File: config.mk
export PLATFORM = ihp-sg13g2
export DESIGN_NAME = bus_arbiter
export DESIGN_NICKNAME = d
export VERILOG_FILES = /design/src/rtl/bus_pkg.sv /design/src/rtl/bus_timeout_counter.sv /design/src/rtl/bus_arbiter.sv
export SDC_FILE = /design/constraint.sdc
export NUM_CORES = 1
export LEC_CHECK = 0
export BUFFER_PORTS_ARGS = -buffer_cell sg13g2_buf_2
export CAP_MARGIN = 20
export CELL_PAD_IN_SITES_DETAIL_PLACEMENT = 2
export CELL_PAD_IN_SITES_GLOBAL_PLACEMENT = 2
export CORE_MARGIN = 20
export CORE_UTILIZATION = 36
export CTS_CLUSTER_DIAMETER = 30
export DETAILED_ROUTE_END_ITERATION = 10
export GPL_TIMING_DRIVEN = 0
export PLACE_DENSITY_LB_ADDON = 0.05
export SLEW_MARGIN = 5
export SYNTH_ARGS = -nofsm -noshare
export SYNTH_HDL_FRONTEND = slang
export SYNTH_HIERARCHICAL = 1
export SYNTH_SLANG_ARGS = --single-unit
File: constraint.sdc
create_clock -name clock -period 2.8 [get_ports clock]
set_input_delay 0.28 -clock clock [delete_from_list [all_inputs] [get_ports clock]]
set_output_delay 0.28 -clock clock [all_outputs]
set_load 0.01 [all_outputs]
File: src/rtl/bus_pkg.sv
// ============================================================================
// Module  : bus_pkg
// Brief   : Shared types and constants for the fetch/execute bus arbiter.
// Revision: 1.0
// ============================================================================
`default_nettype none

package bus_pkg;

    typedef enum logic [2:0] {
        ST_IDLE   = 3'd0,
        ST_REQ_F  = 3'd1,
        ST_REQ_E  = 3'd2,
        ST_WAIT_F = 3'd3,
        ST_WAIT_E = 3'd4
    } arb_state_t;

    typedef struct packed {
        logic [31:0] addr;
        logic        write;
        logic [31:0] wdata;
        logic [3:0]  wstrb;
        logic        is_exec;
    } bus_req_t;

    localparam logic [3:0] BUS_WSTRB_ALL = 4'hF;

endpackage

`default_nettype wire

File: src/rtl/bus_timeout_counter.sv
// ============================================================================
// Module  : bus_timeout_counter
// Brief   : Counts response-wait cycles; flags the last allowed wait cycle.
// Revision: 1.0
// ============================================================================
`default_nettype none

module bus_timeout_counter #(
    parameter int TIMEOUT_CYCLES = 256
) (
    input  logic clock,
    input  logic reset,
    input  logic clear_i,
    input  logic enable_i,
    output logic expired_o
);

    localparam logic [15:0] c_LAST = 16'(TIMEOUT_CYCLES - 1);

    logic [15:0] count_q;

    always_ff @(posedge clock) begin
        if (reset || clear_i) begin
            count_q <= '0;
        end else if (enable_i) begin
            count_q <= count_q + 16'd1;
        end
    end

    // Asserted during the TIMEOUT_CYCLES-th consecutive enabled cycle.
    assign expired_o = enable_i && (count_q == c_LAST);

endmodule

`default_nettype wire

File: src/rtl/bus_arbiter.sv
// ============================================================================
// Module  : bus_arbiter
// Brief   : Shares one bus master port between fetch and execute; execute has
//           priority, bounded by a streak limit. Optional macro BUS_TIMEOUT_EN
//           adds a response timeout with error responses.
// Revision: 1.0
// ============================================================================
`default_nettype none

module bus_arbiter
    import bus_pkg::*;
#(
    parameter int MAX_EXEC_STREAK = 4,
    parameter int TIMEOUT_CYCLES  = 256
) (
    input  logic        clock,
    input  logic        reset,
    input  logic        fetch_req_valid,
    output logic        fetch_req_ready,
    input  logic [31:0] fetch_addr,
    output logic        fetch_resp_valid,
    output logic [31:0] fetch_rdata,
    output logic        fetch_resp_error,
    input  logic        exec_req_valid,
    output logic        exec_req_ready,
    input  logic [31:0] exec_addr,
    input  logic        exec_write,
    input  logic [31:0] exec_wdata,
    input  logic [3:0]  exec_wstrb,
    output logic        exec_resp_valid,
    output logic [31:0] exec_rdata,
    output logic        exec_resp_error,
    output logic        bus_valid,
    input  logic        bus_ready,
    output logic [31:0] bus_addr,
    output logic        bus_write,
    output logic [31:0] bus_wdata,
    output logic [3:0]  bus_wstrb,
    input  logic        bus_resp_valid,
    input  logic [31:0] bus_rdata
);

    localparam logic [3:0] c_STREAK_MAX = 4'(MAX_EXEC_STREAK);

    arb_state_t  state_q, state_d;
    logic [3:0]  streak_q, streak_d;
    bus_req_t    req_q, req_d;
    logic        f_valid_q, f_valid_d, e_valid_q, e_valid_d;
    logic [31:0] f_rdata_q, f_rdata_d, e_rdata_q, e_rdata_d;
    logic        grant_e, grant_f, idle, timeout_hit;

    assign idle    = (state_q == ST_IDLE);
    assign grant_e = exec_req_valid && !(fetch_req_valid && (streak_q == c_STREAK_MAX));
    assign grant_f = fetch_req_valid && !grant_e;

    assign exec_req_ready  = idle && grant_e;
    assign fetch_req_ready = idle && grant_f;

    always_comb begin
        state_d   = state_q;
        streak_d  = streak_q;
        req_d     = req_q;
        f_valid_d = 1'b0;
        f_rdata_d = '0;
        e_valid_d = 1'b0;
        e_rdata_d = '0;
        case (state_q)
            ST_IDLE: begin
                if (!fetch_req_valid || grant_f) begin
                    streak_d = '0;
                end else if (grant_e && (streak_q != c_STREAK_MAX)) begin
                    streak_d = streak_q + 4'd1;
                end
                if (grant_e) begin
                    req_d.addr    = exec_addr;
                    req_d.write   = exec_write;
                    req_d.wdata   = exec_wdata;
                    req_d.wstrb   = exec_wstrb;
                    req_d.is_exec = 1'b1;
                    state_d       = ST_REQ_E;
                end else if (grant_f) begin
                    req_d.addr    = fetch_addr;
                    req_d.write   = 1'b0;
                    req_d.wdata   = '0;
                    req_d.wstrb   = BUS_WSTRB_ALL;
                    req_d.is_exec = 1'b0;
                    state_d       = ST_REQ_F;
                end
            end
            ST_REQ_F, ST_REQ_E: begin
                if (bus_ready) begin
                    state_d = req_q.is_exec ? ST_WAIT_E : ST_WAIT_F;
                end
            end
            ST_WAIT_F: begin
                if (bus_resp_valid) begin
                    f_valid_d = 1'b1;
                    f_rdata_d = bus_rdata;
                    state_d   = ST_IDLE;
                end else if (timeout_hit) begin
                    f_valid_d = 1'b1;
                    state_d   = ST_IDLE;
                end
            end
            ST_WAIT_E: begin
                if (bus_resp_valid) begin
                    e_valid_d = 1'b1;
                    e_rdata_d = req_q.write ? 32'd0 : bus_rdata;
                    state_d   = ST_IDLE;
                end else if (timeout_hit) begin
                    e_valid_d = 1'b1;
                    state_d   = ST_IDLE;
                end
            end
            default: state_d = ST_IDLE;
        endcase
    end

    always_ff @(posedge clock) begin
        if (reset) begin
            state_q   <= ST_IDLE;
            streak_q  <= '0;
            req_q     <= '0;
            f_valid_q <= 1'b0;
            f_rdata_q <= '0;
            e_valid_q <= 1'b0;
            e_rdata_q <= '0;
        end else begin
            state_q   <= state_d;
            streak_q  <= streak_d;
            req_q     <= req_d;
            f_valid_q <= f_valid_d;
            f_rdata_q <= f_rdata_d;
            e_valid_q <= e_valid_d;
            e_rdata_q <= e_rdata_d;
        end
    end

`ifdef BUS_TIMEOUT_EN
    logic waiting, f_err_q, e_err_q;

    assign waiting = (state_q == ST_WAIT_F) || (state_q == ST_WAIT_E);

    bus_timeout_counter #(
        .TIMEOUT_CYCLES(TIMEOUT_CYCLES)
    ) u_timeout (
        .clock    (clock),
        .reset    (reset),
        .clear_i  (!waiting),
        .enable_i (waiting),
        .expired_o(timeout_hit)
    );

    // A real response arriving on the expiry cycle wins over the timeout.
    always_ff @(posedge clock) begin
        if (reset) begin
            f_err_q <= 1'b0;
            e_err_q <= 1'b0;
        end else begin
            f_err_q <= (state_q == ST_WAIT_F) && !bus_resp_valid && timeout_hit;
            e_err_q <= (state_q == ST_WAIT_E) && !bus_resp_valid && timeout_hit;
        end
    end

    assign fetch_resp_error = f_err_q;
    assign exec_resp_error  = e_err_q;
`else
    assign timeout_hit      = 1'b0;
    assign fetch_resp_error = 1'b0;
    assign exec_resp_error  = 1'b0;
`endif

    assign bus_valid        = (state_q == ST_REQ_F) || (state_q == ST_REQ_E);
    assign bus_addr         = req_q.addr;
    assign bus_write        = req_q.write;
    assign bus_wdata        = req_q.wdata;
    assign bus_wstrb        = req_q.wstrb;
    assign fetch_resp_valid = f_valid_q;
    assign fetch_rdata      = f_rdata_q;
    assign exec_resp_valid  = e_valid_q;
    assign exec_rdata       = e_rdata_q;

endmodule

`default_nettype wire

After elaboration in Yosys (flattened, before gate mapping)
Index checks and enable logic that the tools add are counted.
W data, S select, Z words.
- bits in registers: 143
- bits in latches: 0
- memory bits (writable): 0
- memory bits (read-only): 0
- output and inout port bits: 140
- memories: 0
- add/sub/neg operators: 1
- multiply operators: 0
- divide/modulo/power cells: 0
- magnitude comparators: 0
- eq/ne operators: 9
- shift operators: 0
- mux-type cells: 11
- bitwise operators: 3
- reduce and logical (&&, ||, !) cells: 23
- operators by type and width (cell ; number):
    $mux W70 ; 2
    $mux W3 ; 5
    $pmux W3 S3 ; 1
    $mux W4 ; 2
    $reduce_or A2 Y1 ; 4
    $eq A3 B2 Y1 const B ; 2
    $logic_and A1 B1 Y1 ; 6
    $add A4 B1 Y4 const B ; 1
    $eq A4 B3 Y1 const B ; 1
    $ne A4 B3 Y1 const B ; 1
    $reduce_and A2 Y1 ; 2
    $reduce_bool A2 Y1 ; 2
    $reduce_or A4 Y1 ; 1
    $eq A3 B1 Y1 const B ; 1
    $eq A3 B3 Y1 const B ; 1
    $logic_not A1 Y1 ; 3
    $logic_not A3 Y1 ; 1
    $ne A3 B3 Y1 const B ; 1
    $not A1 Y1 ; 3
    $reduce_and A3 Y1 ; 1
    $reduce_or A3 Y1 ; 1
    $logic_or A1 B1 Y1 ; 2
    $ne A2 B1 Y1 const B ; 1
    $ne A2 B2 Y1 const B ; 1
    $mux W1 ; 1

Longest topological paths before layout
Gate-level depths: netlist of run 1.
- depth after elaboration: 9
- mapped depth: 9
- mapped depth without buffers: 4

Worst setup path before layout of run 1
No wires, ideal clock.
- kind: register -> output
- start point: register streak_q[0]
- end point: output exec_req_ready
- arrival time: 0.840 ns
- required time: 2.520 ns
- path slack: 1.680 ns
- cell stages (with the launch flop): 8
- path through: dfrbpq_1 > buf_8 > or2_1 > buf_4 > or3_1 > buf_8 > and2_1 > buf_2
- cells in the longest elaborated chain, start to end: 5
- ends and longest elaborated chain (what ; RTL line ; text):
    start, declared ; bus_arbiter.sv:46 ; logic [3:0] streak_q, streak_d;
    start signal, assigned ; bus_arbiter.sv:130 ; streak_q <= streak_d;
    $eq A4 B3 Y1 ; bus_arbiter.sv:53 ; assign grant_e = exec_req_valid && !(fetch_req_valid && (streak_q == c_STREAK_MAX));
    $logic_and A1 B1 Y1 ; bus_arbiter.sv:53 ;
    $logic_not A1 Y1 ; bus_arbiter.sv:53 ;
    $logic_and A1 B1 Y1 ; bus_arbiter.sv:53 ;
    $logic_and A1 B1 Y1 ; bus_arbiter.sv:56 ; assign exec_req_ready = idle && grant_e;
    end, declared ; bus_arbiter.sv:25 ; output logic exec_req_ready,
No other way between the ends.

Worst setup path in the final report of run 1
- start point: register state_q[2]
- end point: output exec_req_ready
- cells in the longest elaborated chain, start to end: 2
- ends and longest elaborated chain (what ; RTL line ; text):
    start, declared ; bus_arbiter.sv:45 ; arb_state_t state_q, state_d;
    start signal, assigned ; bus_arbiter.sv:129 ; state_q <= state_d;
    $logic_not A3 Y1 ; bus_arbiter.sv:52 ; assign idle = (state_q == ST_IDLE);
    $logic_and A1 B1 Y1 ; bus_arbiter.sv:56 ;
No other way between the ends.

==> impl_metrics.xml, run 1 <==
<?xml version="1.0" encoding="UTF-8"?>
<metrics>
  <group name="critical_path">
    <metric name="crit_path_top_delay_cell" unit="">sg13g2_buf_1</metric>
    <metric name="reg2reg_setup_slack" unit="ns">0.97</metric>
    <metric name="timing.setup.critical_path_class" unit="">reg2out</metric>
    <metric name="cells_along_the_critical_path" unit="">buf_4, nor3_2, buf_4, buf_1, and2_1, buf_4, buf_1, and2_1, buf_2, buf_2</metric>
    <metric name="critPathMostFrequentCell" unit="">sg13g2_buf_4</metric>
    <metric name="critical_path_data_arrival_time" unit="ns">1.91</metric>
    <metric name="cp_data_required_time" unit="ns">2.52</metric>
    <metric name="slowest_delay" unit="ns">0.26</metric>
    <metric name="critical_path.top_delay_family" unit="">buffers and inverters</metric>
    <metric name="crit_path_launch_type" unit="">flop</metric>
    <metric name="crit_buf_inv" unit="">7</metric>
    <metric name="worstPathMaxFanout" unit="">8</metric>
    <metric name="critical_path.endpoint_type" unit="">output pin</metric>
  </group>
  <group name="clock_tree">
    <metric name="tritoncts.num_buffers" unit="">49</metric>
    <metric name="worst_setup_hold_path_clk_slew" unit="ns">0.03</metric>
    <metric name="clock_tree_from_tritoncts" unit="">done</metric>
    <metric name="post-cts-setup-buffers" unit="">0</metric>
    <metric name="cts-hold-fix-buffers" unit="">0</metric>
    <metric name="post_cts_resize_count" unit="">0</metric>
    <metric name="numClockSinks" unit="">143</metric>
    <metric name="clockBufferDepth" unit="">3</metric>
    <metric name="clkLatencyLatePin" unit="ns">0.37</metric>
    <metric name="cts.htree.levels" unit="">5</metric>
    <metric name="clk_root_buffer_cell" unit="">sg13g2_buf_8</metric>
  </group>
  <group name="power_and_ir_drop">
    <metric name="pwr_density_cell" unit="nW/um2">395.7</metric>
    <metric name="net-switching-power" unit="W">0.001797</metric>
    <metric name="p_sw_share" unit="%">24.35</metric>
    <metric name="max-vdd-ir-drop" unit="mV">14.02</metric>
    <metric name="power.clock.fraction" unit="%">33.7</metric>
    <metric name="cellLeakagePower" unit="nW">1150</metric>
    <metric name="share_comb_of_total_power" unit="%">22.5</metric>
    <metric name="seq_power_share" unit="%">43.8</metric>
    <metric name="cell_internal_pwr" unit="W">0.005583</metric>
  </group>
  <group name="route">
    <metric name="detail_route.first_pass.iterations" unit="">4</metric>
    <metric name="num_vias" unit="">6081</metric>
    <metric name="route.detailed.wl_per_inst" unit="um">31.89</metric>
    <metric name="initialDrtViolationCount" unit="">200</metric>
    <metric name="detail-route-antenna-nets" unit="">0</metric>
    <metric name="finalWirelength" unit="um">38840</metric>
    <metric name="drc_errors" unit="">0</metric>
    <metric name="viasPerCell" unit="">4.993</metric>
  </group>
  <group name="yosys">
    <metric name="syn_inst" unit="">681</metric>
    <metric name="synth_mux_area_share" unit="%">0.1382</metric>
    <metric name="synth_top_cell_by_area" unit="">sg13g2_dfrbpq_1</metric>
    <metric name="ys_seq_area_share" unit="%">53.34</metric>
    <metric name="synthXorXnorAreaFrac" unit="%">0.3316</metric>
    <metric name="post_synth_num_cell_types" unit="">39</metric>
    <metric name="synth_compound_gate_area_share" unit="%">9.670</metric>
    <metric name="synthesis.area_per_instance" unit="um2">19.28</metric>
    <metric name="postSynthRegisterBits" unit="">143</metric>
    <metric name="synth_simple_gate_area_share" unit="%">23.97</metric>
    <metric name="mappedNetlistArea" unit="um2">13130</metric>
    <metric name="netlist_top_cells_area" unit="">sg13g2_dfrbpq_1 53%, sg13g2_and2_1 5.0%, sg13g2_nor4_2 5.0%, sg13g2_buf_1 4.5%, sg13g2_nor3_2 4.0%</metric>
    <metric name="main_combinational_cell_family_by_area_after_synthesis" unit="">simple AND/OR/NAND/NOR gates</metric>
    <metric name="yosysWarningCount" unit="">3</metric>
    <metric name="netlist.area_leader.share" unit="%">53.34</metric>
  </group>
  <group name="placement">
    <metric name="place.port_buffers" unit="">276</metric>
    <metric name="place_hpwl" unit="um">30620</metric>
    <metric name="place_area" unit="um2">17070</metric>
    <metric name="routability_congestion_estimate_from_global_placement" unit="">0.5948</metric>
  </group>
  <group name="global_routing">
    <metric name="grt.overflow.total" unit="">0</metric>
    <metric name="maximum_number_of_pins_on_one_net_before_global_route_repair" unit="">17</metric>
    <metric name="initial_antenna_violation_count" unit="">0</metric>
    <metric name="vias_in_the_first_global_route" unit="">7004</metric>
    <metric name="wire_length_of_the_first_global_routing_pass" unit="um">56680</metric>
    <metric name="track_usage" unit="%">9.556</metric>
  </group>
  <group name="cells_and_area">
    <metric name="design.final.nets" unit="">1344</metric>
    <metric name="antennaDiodeCount" unit="">0</metric>
    <metric name="final_cell_mix" unit="">291 x sg13g2_buf_2, 143 x sg13g2_dfrbpq_1, 143 x sg13g2_tiehi, 136 x sg13g2_buf_1, 73 x sg13g2_and2_1</metric>
    <metric name="final_common_cell" unit="">sg13g2_buf_2</metric>
    <metric name="layout-area-overhead-vs-synth" unit="%">42.03</metric>
    <metric name="fin_area" unit="um2">18650</metric>
    <metric name="final_layout_size_suffix_gt1_share" unit="%">38.92</metric>
  </group>
  <group name="die">
    <metric name="starting_density" unit="%">37.21</metric>
    <metric name="dieArea" unit="um2">53360</metric>
    <metric name="chipHeight" unit="um">231.0</metric>
    <metric name="design.portCount" unit="">279</metric>
    <metric name="design.core.area" unit="um2">35300</metric>
    <metric name="std_cell_rows" unit="">49</metric>
    <metric name="width_of_the_chip" unit="um">231.0</metric>
    <metric name="num_tap_cells" unit="">0</metric>
  </group>
  <group name="status">
    <metric name="outcome" unit="">complete, but fails checks</metric>
    <metric name="failed_checks" unit="">max-fanout violations</metric>
  </group>
  <group name="sta">
    <metric name="fin_skew" unit="ns">0.005813</metric>
    <metric name="maximum_achievable_frequency" unit="GHz">0.4572</metric>
    <metric name="report.final.slew_viol_count" unit="">0</metric>
    <metric name="totalNegativeSetupSlack" unit="ns">0</metric>
    <metric name="drv_fanout" unit="">1</metric>
    <metric name="max_slew_margin" unit="%">84.49</metric>
    <metric name="rsz_0062_raised_after_global_routing" unit="">no</metric>
    <metric name="setup_violations" unit="">0</metric>
    <metric name="final-hold-violation-count" unit="">0</metric>
    <metric name="timing_worst_slew_pin_value" unit="ns">0.3888</metric>
    <metric name="final.min_clock_period" unit="ns">2.187</metric>
    <metric name="post-route-period-util" unit="%">78.11</metric>
  </group>
  <group name="min_path">
    <metric name="hp-class" unit="">in2reg</metric>
  </group>
  <group name="run">
    <metric name="maxCapViolCount" unit="">0</metric>
  </group>
</metrics>
-- sequential cells by signal (all words and copies together) (netlist names), 3 cells and up --
register / count
bus_addr: 32
bus_wdata: 32
bus_wstrb: 4
exec_rdata: 32
fetch_rdata: 32
state_q: 3
streak_q: 4
-- path summary, 6_finish.rpt --
| check | start | end | depth (start not counted) |
|---|---|---|---|
| worst max-delay path | state_q[2]$_SDFFE_PP0P_ | exec_req_ready | 10 |
| worst min-delay path | bus_rdata[17] | fetch_rdata[17]$_SDFF_PP0_ | 2 |
| worst max register to register | state_q[2]$_SDFFE_PP0P_ | bus_wdata[26]$_SDFFE_PP0P_ | 11 |
| worst min register to register | bus_wdata[31]$_SDFFE_PP0P_ | bus_wdata[31]$_SDFFE_PP0P_ | 2 |
-- cells in the mapped netlist --
master and instances:
sg13g2_dfrbpq_1 143, sg13g2_buf_1 82, sg13g2_and2_1 73, sg13g2_o21ai_1 42, sg13g2_a21oi_1 41, sg13g2_nand2_1 35, sg13g2_nand3_1 35, sg13g2_nand3b_1 33
sg13g2_nor3_2 32, sg13g2_a21oi_2 30, sg13g2_nor4_2 30, sg13g2_buf_8 21, sg13g2_buf_2 15, sg13g2_buf_4 11, sg13g2_inv_1 8, sg13g2_a22oi_1 5
sg13g2_nor2_1 5, sg13g2_nor2b_1 5, sg13g2_buf_16 4, sg13g2_or2_1 3, sg13g2_or3_1 3, sg13g2_xnor2_1 3, sg13g2_and3_1 2, sg13g2_nand2b_1 2
sg13g2_nand2b_2 2, sg13g2_nor3_1 2, sg13g2_nor4_1 2, sg13g2_a21o_1 1, sg13g2_a221oi_1 1, sg13g2_and3_2 1, sg13g2_and4_1 1, sg13g2_dlygate4sd2_1 1
sg13g2_inv_2 1, sg13g2_mux2_1 1, sg13g2_nand2_2 1, sg13g2_nand4_1 1, sg13g2_nor2_2 1, sg13g2_tiehi 1, sg13g2_tielo 1
-- layout make-up --
type / instances / area (um2)
fillers: 2197 / 16640
multi-input cells: 393 / 4480
inverters: 9 / 50.80
repair buffers: 330 / 2896
clock inverters: 15 / 81.65
plain buffers: 134 / 1582
clock buffers: 49 / 1504
flip-flops and latches: 143 / 7005
tie cells: 145 / 1052
-- power groups by stage --
stage                     logic [W]  registers (W)  clock network, W
after global placement      0.00155        0.00324                 0
after floorplan             0.00101        0.00323                 0
final                       0.00166        0.00323           0.00249
after CTS                   0.00169        0.00323           0.00252
after global routing        0.00184        0.00325           0.00263
after detailed placement    0.00167        0.00325                 0
-- layer usage --
metal / global-route usage [%] / wire length, um / up-vias / part of all wire, %
Metal1: - / - / 3281 / -
Metal2: 23.42 / 21190 / 2774 / 55
Metal3: 15.62 / 17420 / 26 / 45
Metal4: 0 / 229 / 0 / 0.59
Metal5: 0 / 0 / - / 0
-- metrics by stage --
| stage | total power [W] | utilization, % | hold WS (ns) | setup WS, ns | cells |
|---|---|---|---|---|---|
| after floorplan | 0.004241 | - | 0.2757 | 1.680 | 824 |
| after global placement | 0.004795 | 47.24 | 0.2842 | 1.462 | 1100 |
| after detailed placement | 0.004928 | 48.35 | 0.2888 | 0.9312 | 1154 |
| after CTS | 0.007444 | 52.85 | 0.01988 | 0.5548 | 1218 |
| after global routing | 0.007713 | 52.85 | 0.01912 | 0.4635 | 1218 |
| final | 0.007381 | 52.85 | 0.06413 | 0.6128 | 1218 |
-- kinds of logic (layout without fill, tap and decap cells) --
family                 count (synthesis)  count (layout)
AO/OA/AOI/OAI                        120             120
XOR/XNOR                               3               3
buffers and inverters                143             537
flip-flops                           143             143
multiplexers                           1               1
other                                  2             145
AND/OR/NAND/NOR                      269             269
No activity file was read; power rests on OpenSTA's default activity.
==> inputs of run 2 (changes only) <==
--- a/config.mk
+++ b/config.mk
@@ -10,7 +10,7 @@
 export CELL_PAD_IN_SITES_DETAIL_PLACEMENT = 2
 export CELL_PAD_IN_SITES_GLOBAL_PLACEMENT = 2
 export CORE_MARGIN = 20
-export CORE_UTILIZATION = 36
+export CORE_UTILIZATION = 30
 export CTS_CLUSTER_DIAMETER = 30
 export DETAILED_ROUTE_END_ITERATION = 10
 export GPL_TIMING_DRIVEN = 0
==> constraint.sdc (replaced) <==
create_clock -name clock -period 1.8 [get_ports clock]
set_input_delay 0.18 -clock clock [delete_from_list [all_inputs] [get_ports clock]]
set_output_delay 0.18 -clock clock [all_outputs]
set_load 0.01 [all_outputs]
==> impl_metrics.xml, run 2 (synthesis gave the netlist of run 1 again) <==
<?xml version="1.0" encoding="UTF-8"?>
<metrics>
  <group name="sta">
    <metric name="fin_worst_hold_slack" unit="ns">0.01122</metric>
    <metric name="post-route-period-util" unit="%">91.77</metric>
    <metric name="maximum_achievable_frequency" unit="GHz">0.6054</metric>
    <metric name="final.min_clock_period" unit="ns">1.652</metric>
    <metric name="report.final.slew_viol_count" unit="">0</metric>
    <metric name="setup_violations" unit="">0</metric>
    <metric name="max_slew_margin" unit="%">84.89</metric>
    <metric name="timing_worst_slew_pin_value" unit="ns">0.3788</metric>
    <metric name="totalNegativeSetupSlack" unit="ns">0</metric>
    <metric name="rsz_0062_raised_after_global_routing" unit="">no</metric>
    <metric name="drv_fanout" unit="">1</metric>
    <metric name="fin_skew" unit="ns">0.01898</metric>
    <metric name="final-hold-violation-count" unit="">0</metric>
  </group>
  <group name="clock_tree">
    <metric name="clockBufferDepth" unit="">3</metric>
    <metric name="numClockSinks" unit="">143</metric>
    <metric name="clock_tree_from_tritoncts" unit="">done</metric>
    <metric name="tritoncts.num_buffers" unit="">49</metric>
    <metric name="clk_root_buffer_cell" unit="">sg13g2_buf_8</metric>
    <metric name="clkLatencyLatePin" unit="ns">0.38</metric>
    <metric name="cts.htree.levels" unit="">5</metric>
    <metric name="worst_setup_hold_path_clk_slew" unit="ns">0.03</metric>
  </group>
  <group name="route">
    <metric name="num_vias" unit="">6290</metric>
    <metric name="viasPerCell" unit="">4.868</metric>
    <metric name="finalWirelength" unit="um">39890</metric>
    <metric name="drc_errors" unit="">0</metric>
    <metric name="initialDrtViolationCount" unit="">275</metric>
    <metric name="detail_route.first_pass.iterations" unit="">4</metric>
    <metric name="detail-route-antenna-nets" unit="">0</metric>
    <metric name="route.detailed.wl_per_inst" unit="um">30.88</metric>
  </group>
  <group name="critical_path">
    <metric name="critical_path.endpoint_type" unit="">output pin</metric>
    <metric name="reg2reg_setup_slack" unit="ns">0.16</metric>
    <metric name="cp_data_required_time" unit="ns">1.62</metric>
    <metric name="worstPathMaxFanout" unit="">8</metric>
    <metric name="critical_path_data_arrival_time" unit="ns">1.47</metric>
    <metric name="timing.setup.critical_path_class" unit="">reg2out</metric>
    <metric name="crit_path_launch_type" unit="">flop</metric>
  </group>
  <group name="global_routing">
    <metric name="grt.overflow.total" unit="">0</metric>
    <metric name="maximum_number_of_pins_on_one_net_before_global_route_repair" unit="">17</metric>
    <metric name="track_usage" unit="%">8.376</metric>
    <metric name="wire_length_of_the_first_global_routing_pass" unit="um">57410</metric>
    <metric name="vias_in_the_first_global_route" unit="">7215</metric>
    <metric name="initial_antenna_violation_count" unit="">0</metric>
  </group>
  <group name="placement">
    <metric name="place.port_buffers" unit="">276</metric>
    <metric name="routability_congestion_estimate_from_global_placement" unit="">0.5448</metric>
    <metric name="place_hpwl" unit="um">30570</metric>
  </group>
  <group name="die">
    <metric name="design.portCount" unit="">279</metric>
    <metric name="width_of_the_chip" unit="um">249.2</metric>
    <metric name="chipHeight" unit="um">249.2</metric>
    <metric name="dieArea" unit="um2">62110</metric>
    <metric name="starting_density" unit="%">30.81</metric>
    <metric name="design.core.area" unit="um2">42620</metric>
    <metric name="num_tap_cells" unit="">0</metric>
    <metric name="std_cell_rows" unit="">54</metric>
  </group>
  <group name="run">
    <metric name="maxCapViolCount" unit="">0</metric>
  </group>
  <group name="power_and_ir_drop">
    <metric name="pwr_density_cell" unit="nW/um2">587.2</metric>
    <metric name="cellLeakagePower" unit="nW">1548</metric>
    <metric name="max-vdd-ir-drop" unit="mV">20.04</metric>
  </group>
  <group name="cells_and_area">
    <metric name="antennaDiodeCount" unit="">0</metric>
    <metric name="final_common_cell" unit="">sg13g2_buf_2</metric>
    <metric name="final_layout_size_suffix_gt1_share" unit="%">36.92</metric>
    <metric name="layout-area-overhead-vs-synth" unit="%">51.70</metric>
    <metric name="final_cell_mix" unit="">291 x sg13g2_buf_2, 143 x sg13g2_dfrbpq_1, 143 x sg13g2_tiehi, 134 x sg13g2_buf_1</metric>
    <metric name="design.final.nets" unit="">1418</metric>
  </group>
  <group name="status">
    <metric name="outcome" unit="">complete, but fails checks</metric>
    <metric name="failed_checks" unit="">max-fanout violations</metric>
  </group>
  <group name="min_path">
    <metric name="hp-class" unit="">in2reg</metric>
  </group>
</metrics>
run 2: cell count changes in the layout (fill, tap and decap cells not counted):
cell | previous run | this run
sg13g2_dlygate4sd3_1 | 0 | 73
sg13g2_buf_1 | 136 | 134
sg13g2_buf_8 | 54 | 56
sg13g2_buf_16 | 20 | 21
run 2: metal layers:
metal / share of wire (%) / global-route usage [%] / routed length, um
Metal2: 55 / 20.82 / 21920
Metal4: 0.27 / 0 / 107
Metal3: 45 / 13.46 / 17870
Metal5: 0 / 0 / 0
run 2: final cells by class:
cell class,count,area [um2]
tie cells,145,1052
clock buffers,49,1504
flip-flops and latches,143,7005
clock inverters,15,81.65
fillers,2720,22700
repair buffers,404,4151
plain buffers,134,1597
inverters,9,50.80
multi-input cells,393,4480
run 2: through the flow:
| stage | utilization [%] | cell area (um2) | setup WS (ns) | std cells | total power [W] |
|---|---|---|---|---|---|
| after floorplan | - | 14170 | 0.7313 | 824 | 0.006597 |
| after CTS | 46.39 | 19770 | 0.01473 | 1285 | 0.01174 |
| after detailed placement | 40.04 | 17070 | -0.08681 | 1154 | 0.007665 |
| final | 46.74 | 19920 | 0.1481 | 1292 | 0.01170 |
| after global placement | 39.12 | 16670 | 0.5446 | 1100 | 0.007504 |
| after global routing | 46.74 | 19920 | 0.008537 | 1292 | 0.01225 |
run 2: path summary, 6_finish.rpt:
path,start,to,depth (start not counted)
min,exec_wdata[30],bus_wdata[30]$_SDFFE_PP0P_,3
max reg2reg,streak_q[0]$_SDFFE_PP0P_,bus_wdata[16]$_SDFFE_PP0P_,11
min reg2reg,bus_wdata[17]$_SDFFE_PP0P_,bus_wdata[17]$_SDFFE_PP0P_,2
max,state_q[2]$_SDFFE_PP0P_,exec_req_ready,10
run 2: timing repair:
action | CTS | global route
setup endpoints to repair | 36 | 12
hold buffers | 67 | 6
endpoints found under the hold margin | 99 | 6
gates resized for setup | 5 | 5
setup buffers | 0 | 1
run 2: where the power goes:
group	switching [W]	internal (W)	total [W]
Combinational	0.00148	0.00128	0.00276
Clock	0.00125	0.00266	0.00391
Sequential	0.000124	0.00490	0.00502
Total	0.00286	0.00884	0.0117
run 2: critical path, stage by stage, from the launching register on:
cell	delay, ns
sg13g2_dfrbpq_1	0.17
sg13g2_buf_4	0.09
sg13g2_nor3_2	0.09
sg13g2_buf_4	0.11
sg13g2_buf_8	0.08
sg13g2_and2_1	0.09
sg13g2_buf_4	0.10
sg13g2_buf_16	0.09
sg13g2_and2_1	0.11
sg13g2_buf_8	0.09
sg13g2_buf_2	0.09
==> inputs of run 3 (changes only) <==
--- a/config.mk
+++ b/config.mk
@@ -10,7 +10,7 @@
 export CELL_PAD_IN_SITES_DETAIL_PLACEMENT = 2
 export CELL_PAD_IN_SITES_GLOBAL_PLACEMENT = 2
 export CORE_MARGIN = 20
-export CORE_UTILIZATION = 30
+export CORE_UTILIZATION = 36
 export CTS_CLUSTER_DIAMETER = 30
 export DETAILED_ROUTE_END_ITERATION = 10
 export GPL_TIMING_DRIVEN = 0
==> constraint.sdc (replaced) <==
create_clock -name clock -period 1.9 [get_ports clock]
set_input_delay 0.19 -clock clock [delete_from_list [all_inputs] [get_ports clock]]
set_output_delay 0.19 -clock clock [all_outputs]
set_load 0.01 [all_outputs]
==> impl_metrics.xml, run 3 (synthesis gave the netlist of run 1 again) <==
<?xml version="1.0" encoding="UTF-8"?>
<metrics>
  <group name="die">
    <metric name="design.core.area" unit="um2">35300</metric>
    <metric name="dieArea" unit="um2">53360</metric>
    <metric name="num_tap_cells" unit="">0</metric>
    <metric name="starting_density" unit="%">37.21</metric>
    <metric name="chipHeight" unit="um">231.0</metric>
    <metric name="width_of_the_chip" unit="um">231.0</metric>
    <metric name="design.portCount" unit="">279</metric>
    <metric name="std_cell_rows" unit="">49</metric>
  </group>
  <group name="global_routing">
    <metric name="wire_length_of_the_first_global_routing_pass" unit="um">64340</metric>
    <metric name="vias_in_the_first_global_route" unit="">7578</metric>
    <metric name="initial_antenna_violation_count" unit="">0</metric>
    <metric name="grt.overflow.total" unit="">0</metric>
    <metric name="track_usage" unit="%">10.89</metric>
    <metric name="maximum_number_of_pins_on_one_net_before_global_route_repair" unit="">17</metric>
  </group>
  <group name="placement">
    <metric name="place_area" unit="um2">17070</metric>
    <metric name="place.port_buffers" unit="">276</metric>
    <metric name="routability_congestion_estimate_from_global_placement" unit="">0.5948</metric>
    <metric name="placedCellCount" unit="">1154</metric>
    <metric name="place_hpwl" unit="um">30620</metric>
  </group>
  <group name="route">
    <metric name="detail_route.first_pass.iterations" unit="">4</metric>
    <metric name="finalWirelength" unit="um">44350</metric>
    <metric name="initialDrtViolationCount" unit="">256</metric>
    <metric name="viasPerCell" unit="">5.160</metric>
    <metric name="detail-route-antenna-nets" unit="">0</metric>
    <metric name="route.detailed.wl_per_inst" unit="um">34.51</metric>
    <metric name="num_vias" unit="">6631</metric>
    <metric name="drc_errors" unit="">0</metric>
  </group>
  <group name="critical_path">
    <metric name="cp_data_required_time" unit="ns">1.71</metric>
    <metric name="cp_num_cells" unit="">10</metric>
    <metric name="critical_path.endpoint_type" unit="">output pin</metric>
    <metric name="timing.critical_path.to" unit="">exec_req_ready</metric>
    <metric name="crit-reg2reg-capture" unit="">bus_addr[18]$_SDFFE_PP0P_</metric>
    <metric name="worstPathMaxFanout" unit="">8</metric>
    <metric name="critical_path_data_arrival_time" unit="ns">1.59</metric>
    <metric name="critical_path.reg2reg.startpoint" unit="">state_q[2]$_SDFFE_PP0P_</metric>
    <metric name="crit_path_top_delay_cell" unit="">sg13g2_dfrbpq_1</metric>
    <metric name="slowest_delay" unit="ns">0.17</metric>
    <metric name="crit_buf_inv" unit="">7</metric>
    <metric name="crit_path_launch_type" unit="">flop</metric>
    <metric name="cells_along_the_critical_path" unit="">buf_4, nor3_2, buf_4, buf_2, and2_1, buf_4, buf_8, and2_1, buf_2, buf_2</metric>
    <metric name="critical_path.top_delay_family" unit="">buffers and inverters</metric>
    <metric name="worst-r2r-cell-count" unit="">11</metric>
    <metric name="reg2reg_setup_slack" unit="ns">0.16</metric>
    <metric name="timing.setup.critical_path_class" unit="">reg2out</metric>
    <metric name="crit_start" unit="">state_q[2]$_SDFFE_PP0P_</metric>
  </group>
  <group name="sta">
    <metric name="setup_violations" unit="">0</metric>
    <metric name="rsz_0062_raised_after_global_routing" unit="">no</metric>
    <metric name="drv_fanout" unit="">1</metric>
    <metric name="report.final.slew_viol_count" unit="">0</metric>
    <metric name="timing_worst_slew_pin_value" unit="ns">0.3796</metric>
    <metric name="maximum_achievable_frequency" unit="GHz">0.5607</metric>
    <metric name="post-route-period-util" unit="%">93.86</metric>
    <metric name="fin_skew" unit="ns">0.008866</metric>
    <metric name="final-hold-violation-count" unit="">0</metric>
    <metric name="max_slew_margin" unit="%">84.86</metric>
    <metric name="totalNegativeSetupSlack" unit="ns">0</metric>
    <metric name="final.min_clock_period" unit="ns">1.783</metric>
  </group>
  <group name="cells_and_area">
    <metric name="final_common_cell" unit="">sg13g2_buf_2</metric>
    <metric name="fin_area" unit="um2">19760</metric>
    <metric name="finalCoreUtilization" unit="%">56.00</metric>
    <metric name="antennaDiodeCount" unit="">0</metric>
    <metric name="final_cell_mix" unit="">292 x sg13g2_buf_2, 143 x sg13g2_dfrbpq_1, 143 x sg13g2_tiehi, 134 x sg13g2_buf_1, 73 x sg13g2_and2_1</metric>
    <metric name="design.final.nets" unit="">1411</metric>
    <metric name="final_layout_size_suffix_gt1_share" unit="%">37.04</metric>
    <metric name="layout-area-overhead-vs-synth" unit="%">50.50</metric>
    <metric name="fillerInstances" unit="">2097</metric>
    <metric name="layoutNonFillerInstCount" unit="">1285</metric>
  </group>
  <group name="clock_tree">
    <metric name="cts.htree.levels" unit="">5</metric>
    <metric name="tritoncts.num_buffers" unit="">49</metric>
    <metric name="clkLatencyLatePin" unit="ns">0.37</metric>
    <metric name="clockBufferDepth" unit="">3</metric>
    <metric name="clock_tree_from_tritoncts" unit="">done</metric>
    <metric name="post-cts-setup-buffers" unit="">0</metric>
    <metric name="worst_setup_hold_path_clk_slew" unit="ns">0.03</metric>
    <metric name="clk_root_buffer_cell" unit="">sg13g2_buf_8</metric>
    <metric name="numClockSinks" unit="">143</metric>
  </group>
  <group name="run">
    <metric name="maxCapViolCount" unit="">0</metric>
  </group>
  <group name="status">
    <metric name="outcome" unit="">complete, but fails checks</metric>
    <metric name="failed_checks" unit="">max-fanout violations</metric>
  </group>
  <group name="min_path">
    <metric name="hold_path.startpoint" unit="">exec_wstrb[3]</metric>
    <metric name="hp-class" unit="">in2reg</metric>
  </group>
  <group name="power_and_ir_drop">
    <metric name="cellLeakagePower" unit="nW">1114</metric>
    <metric name="pwr_density_cell" unit="nW/um2">562.4</metric>
    <metric name="max-vdd-ir-drop" unit="mV">20.67</metric>
  </group>
</metrics>
-- run 3: cell types whose count changed in the layout (fill, tap and decap cells not counted), sizes merged --
cell | before | now
dlygate4sd3 | 73 | 67
buf | 513 | 512
-- run 3: worst min-delay path, delay by kind of cell --
kind,cells,cell delay (ns)
compound gates,1,0.06
buf+inv,2,0.10
-- run 3: metal layers --
layer   GRT usage (%)  vias up  routed length [um]
Metal1              -     3421                   -
Metal2          28.16     3159               25290
Metal4              0        2                 283
Metal5              0        -                  37
Metal3          16.64       49               18730
-- run 3: repair_timing --
item,in CTS,in global routing
endpoints found under the hold margin,97,2
gates resized for setup,3,1
hold buffers,65,2
endpoints found under the setup margin,1,1
-- run 3: layout make-up --
cell class	count	area, um2	share of cell area, %
flip-flops and latches	143	7005	35.44
multi-input cells	393	4480	22.67
repair buffers	397	4008	20.28
plain buffers	134	1582	8.005
clock buffers	49	1504	7.610
tie cells	145	1052	5.325
clock inverters	15	81.65	0.4131
inverters	9	50.80	0.2570
-- run 3: worst min path at each step --
stage                                 endpoint  slack (ns)  cells past startpoint
global route        bus_wdata[26]$_SDFFE_PP0P_        0.01                      3
CTS                 bus_wdata[21]$_SDFFE_PP0P_      0.0004                      3
detailed placement   bus_wdata[5]$_SDFFE_PP0P_        0.29                      2
global placement     bus_wdata[6]$_SDFFE_PP0P_        0.28                      2
finish               bus_wstrb[3]$_SDFFE_PP0P_        0.02                      3
floorplan            bus_wdata[0]$_SDFFE_PP0P_        0.28                      2
-- run 3: power by group --
group          switching (W)  internal (W)  total (W)
sequential          0.000130       0.00464    0.00477
combinational        0.00144       0.00116    0.00260
clock                0.00123       0.00252    0.00375
total                0.00280       0.00832     0.0111
-- run 3: per-stage QoR --
stage / hold slack, ns / power, W / setup slack (ns)
final: 0.01805 / 0.01112 / 0.1166
after global routing: 0.01161 / 0.01158 / 0.003161
after CTS: 0.0004476 / 0.01106 / 0.01421
after global placement: 0.2842 / 0.007066 / 0.6522
after detailed placement: 0.2888 / 0.007262 / 0.03119
after floorplan: 0.2757 / 0.006249 / 0.8313
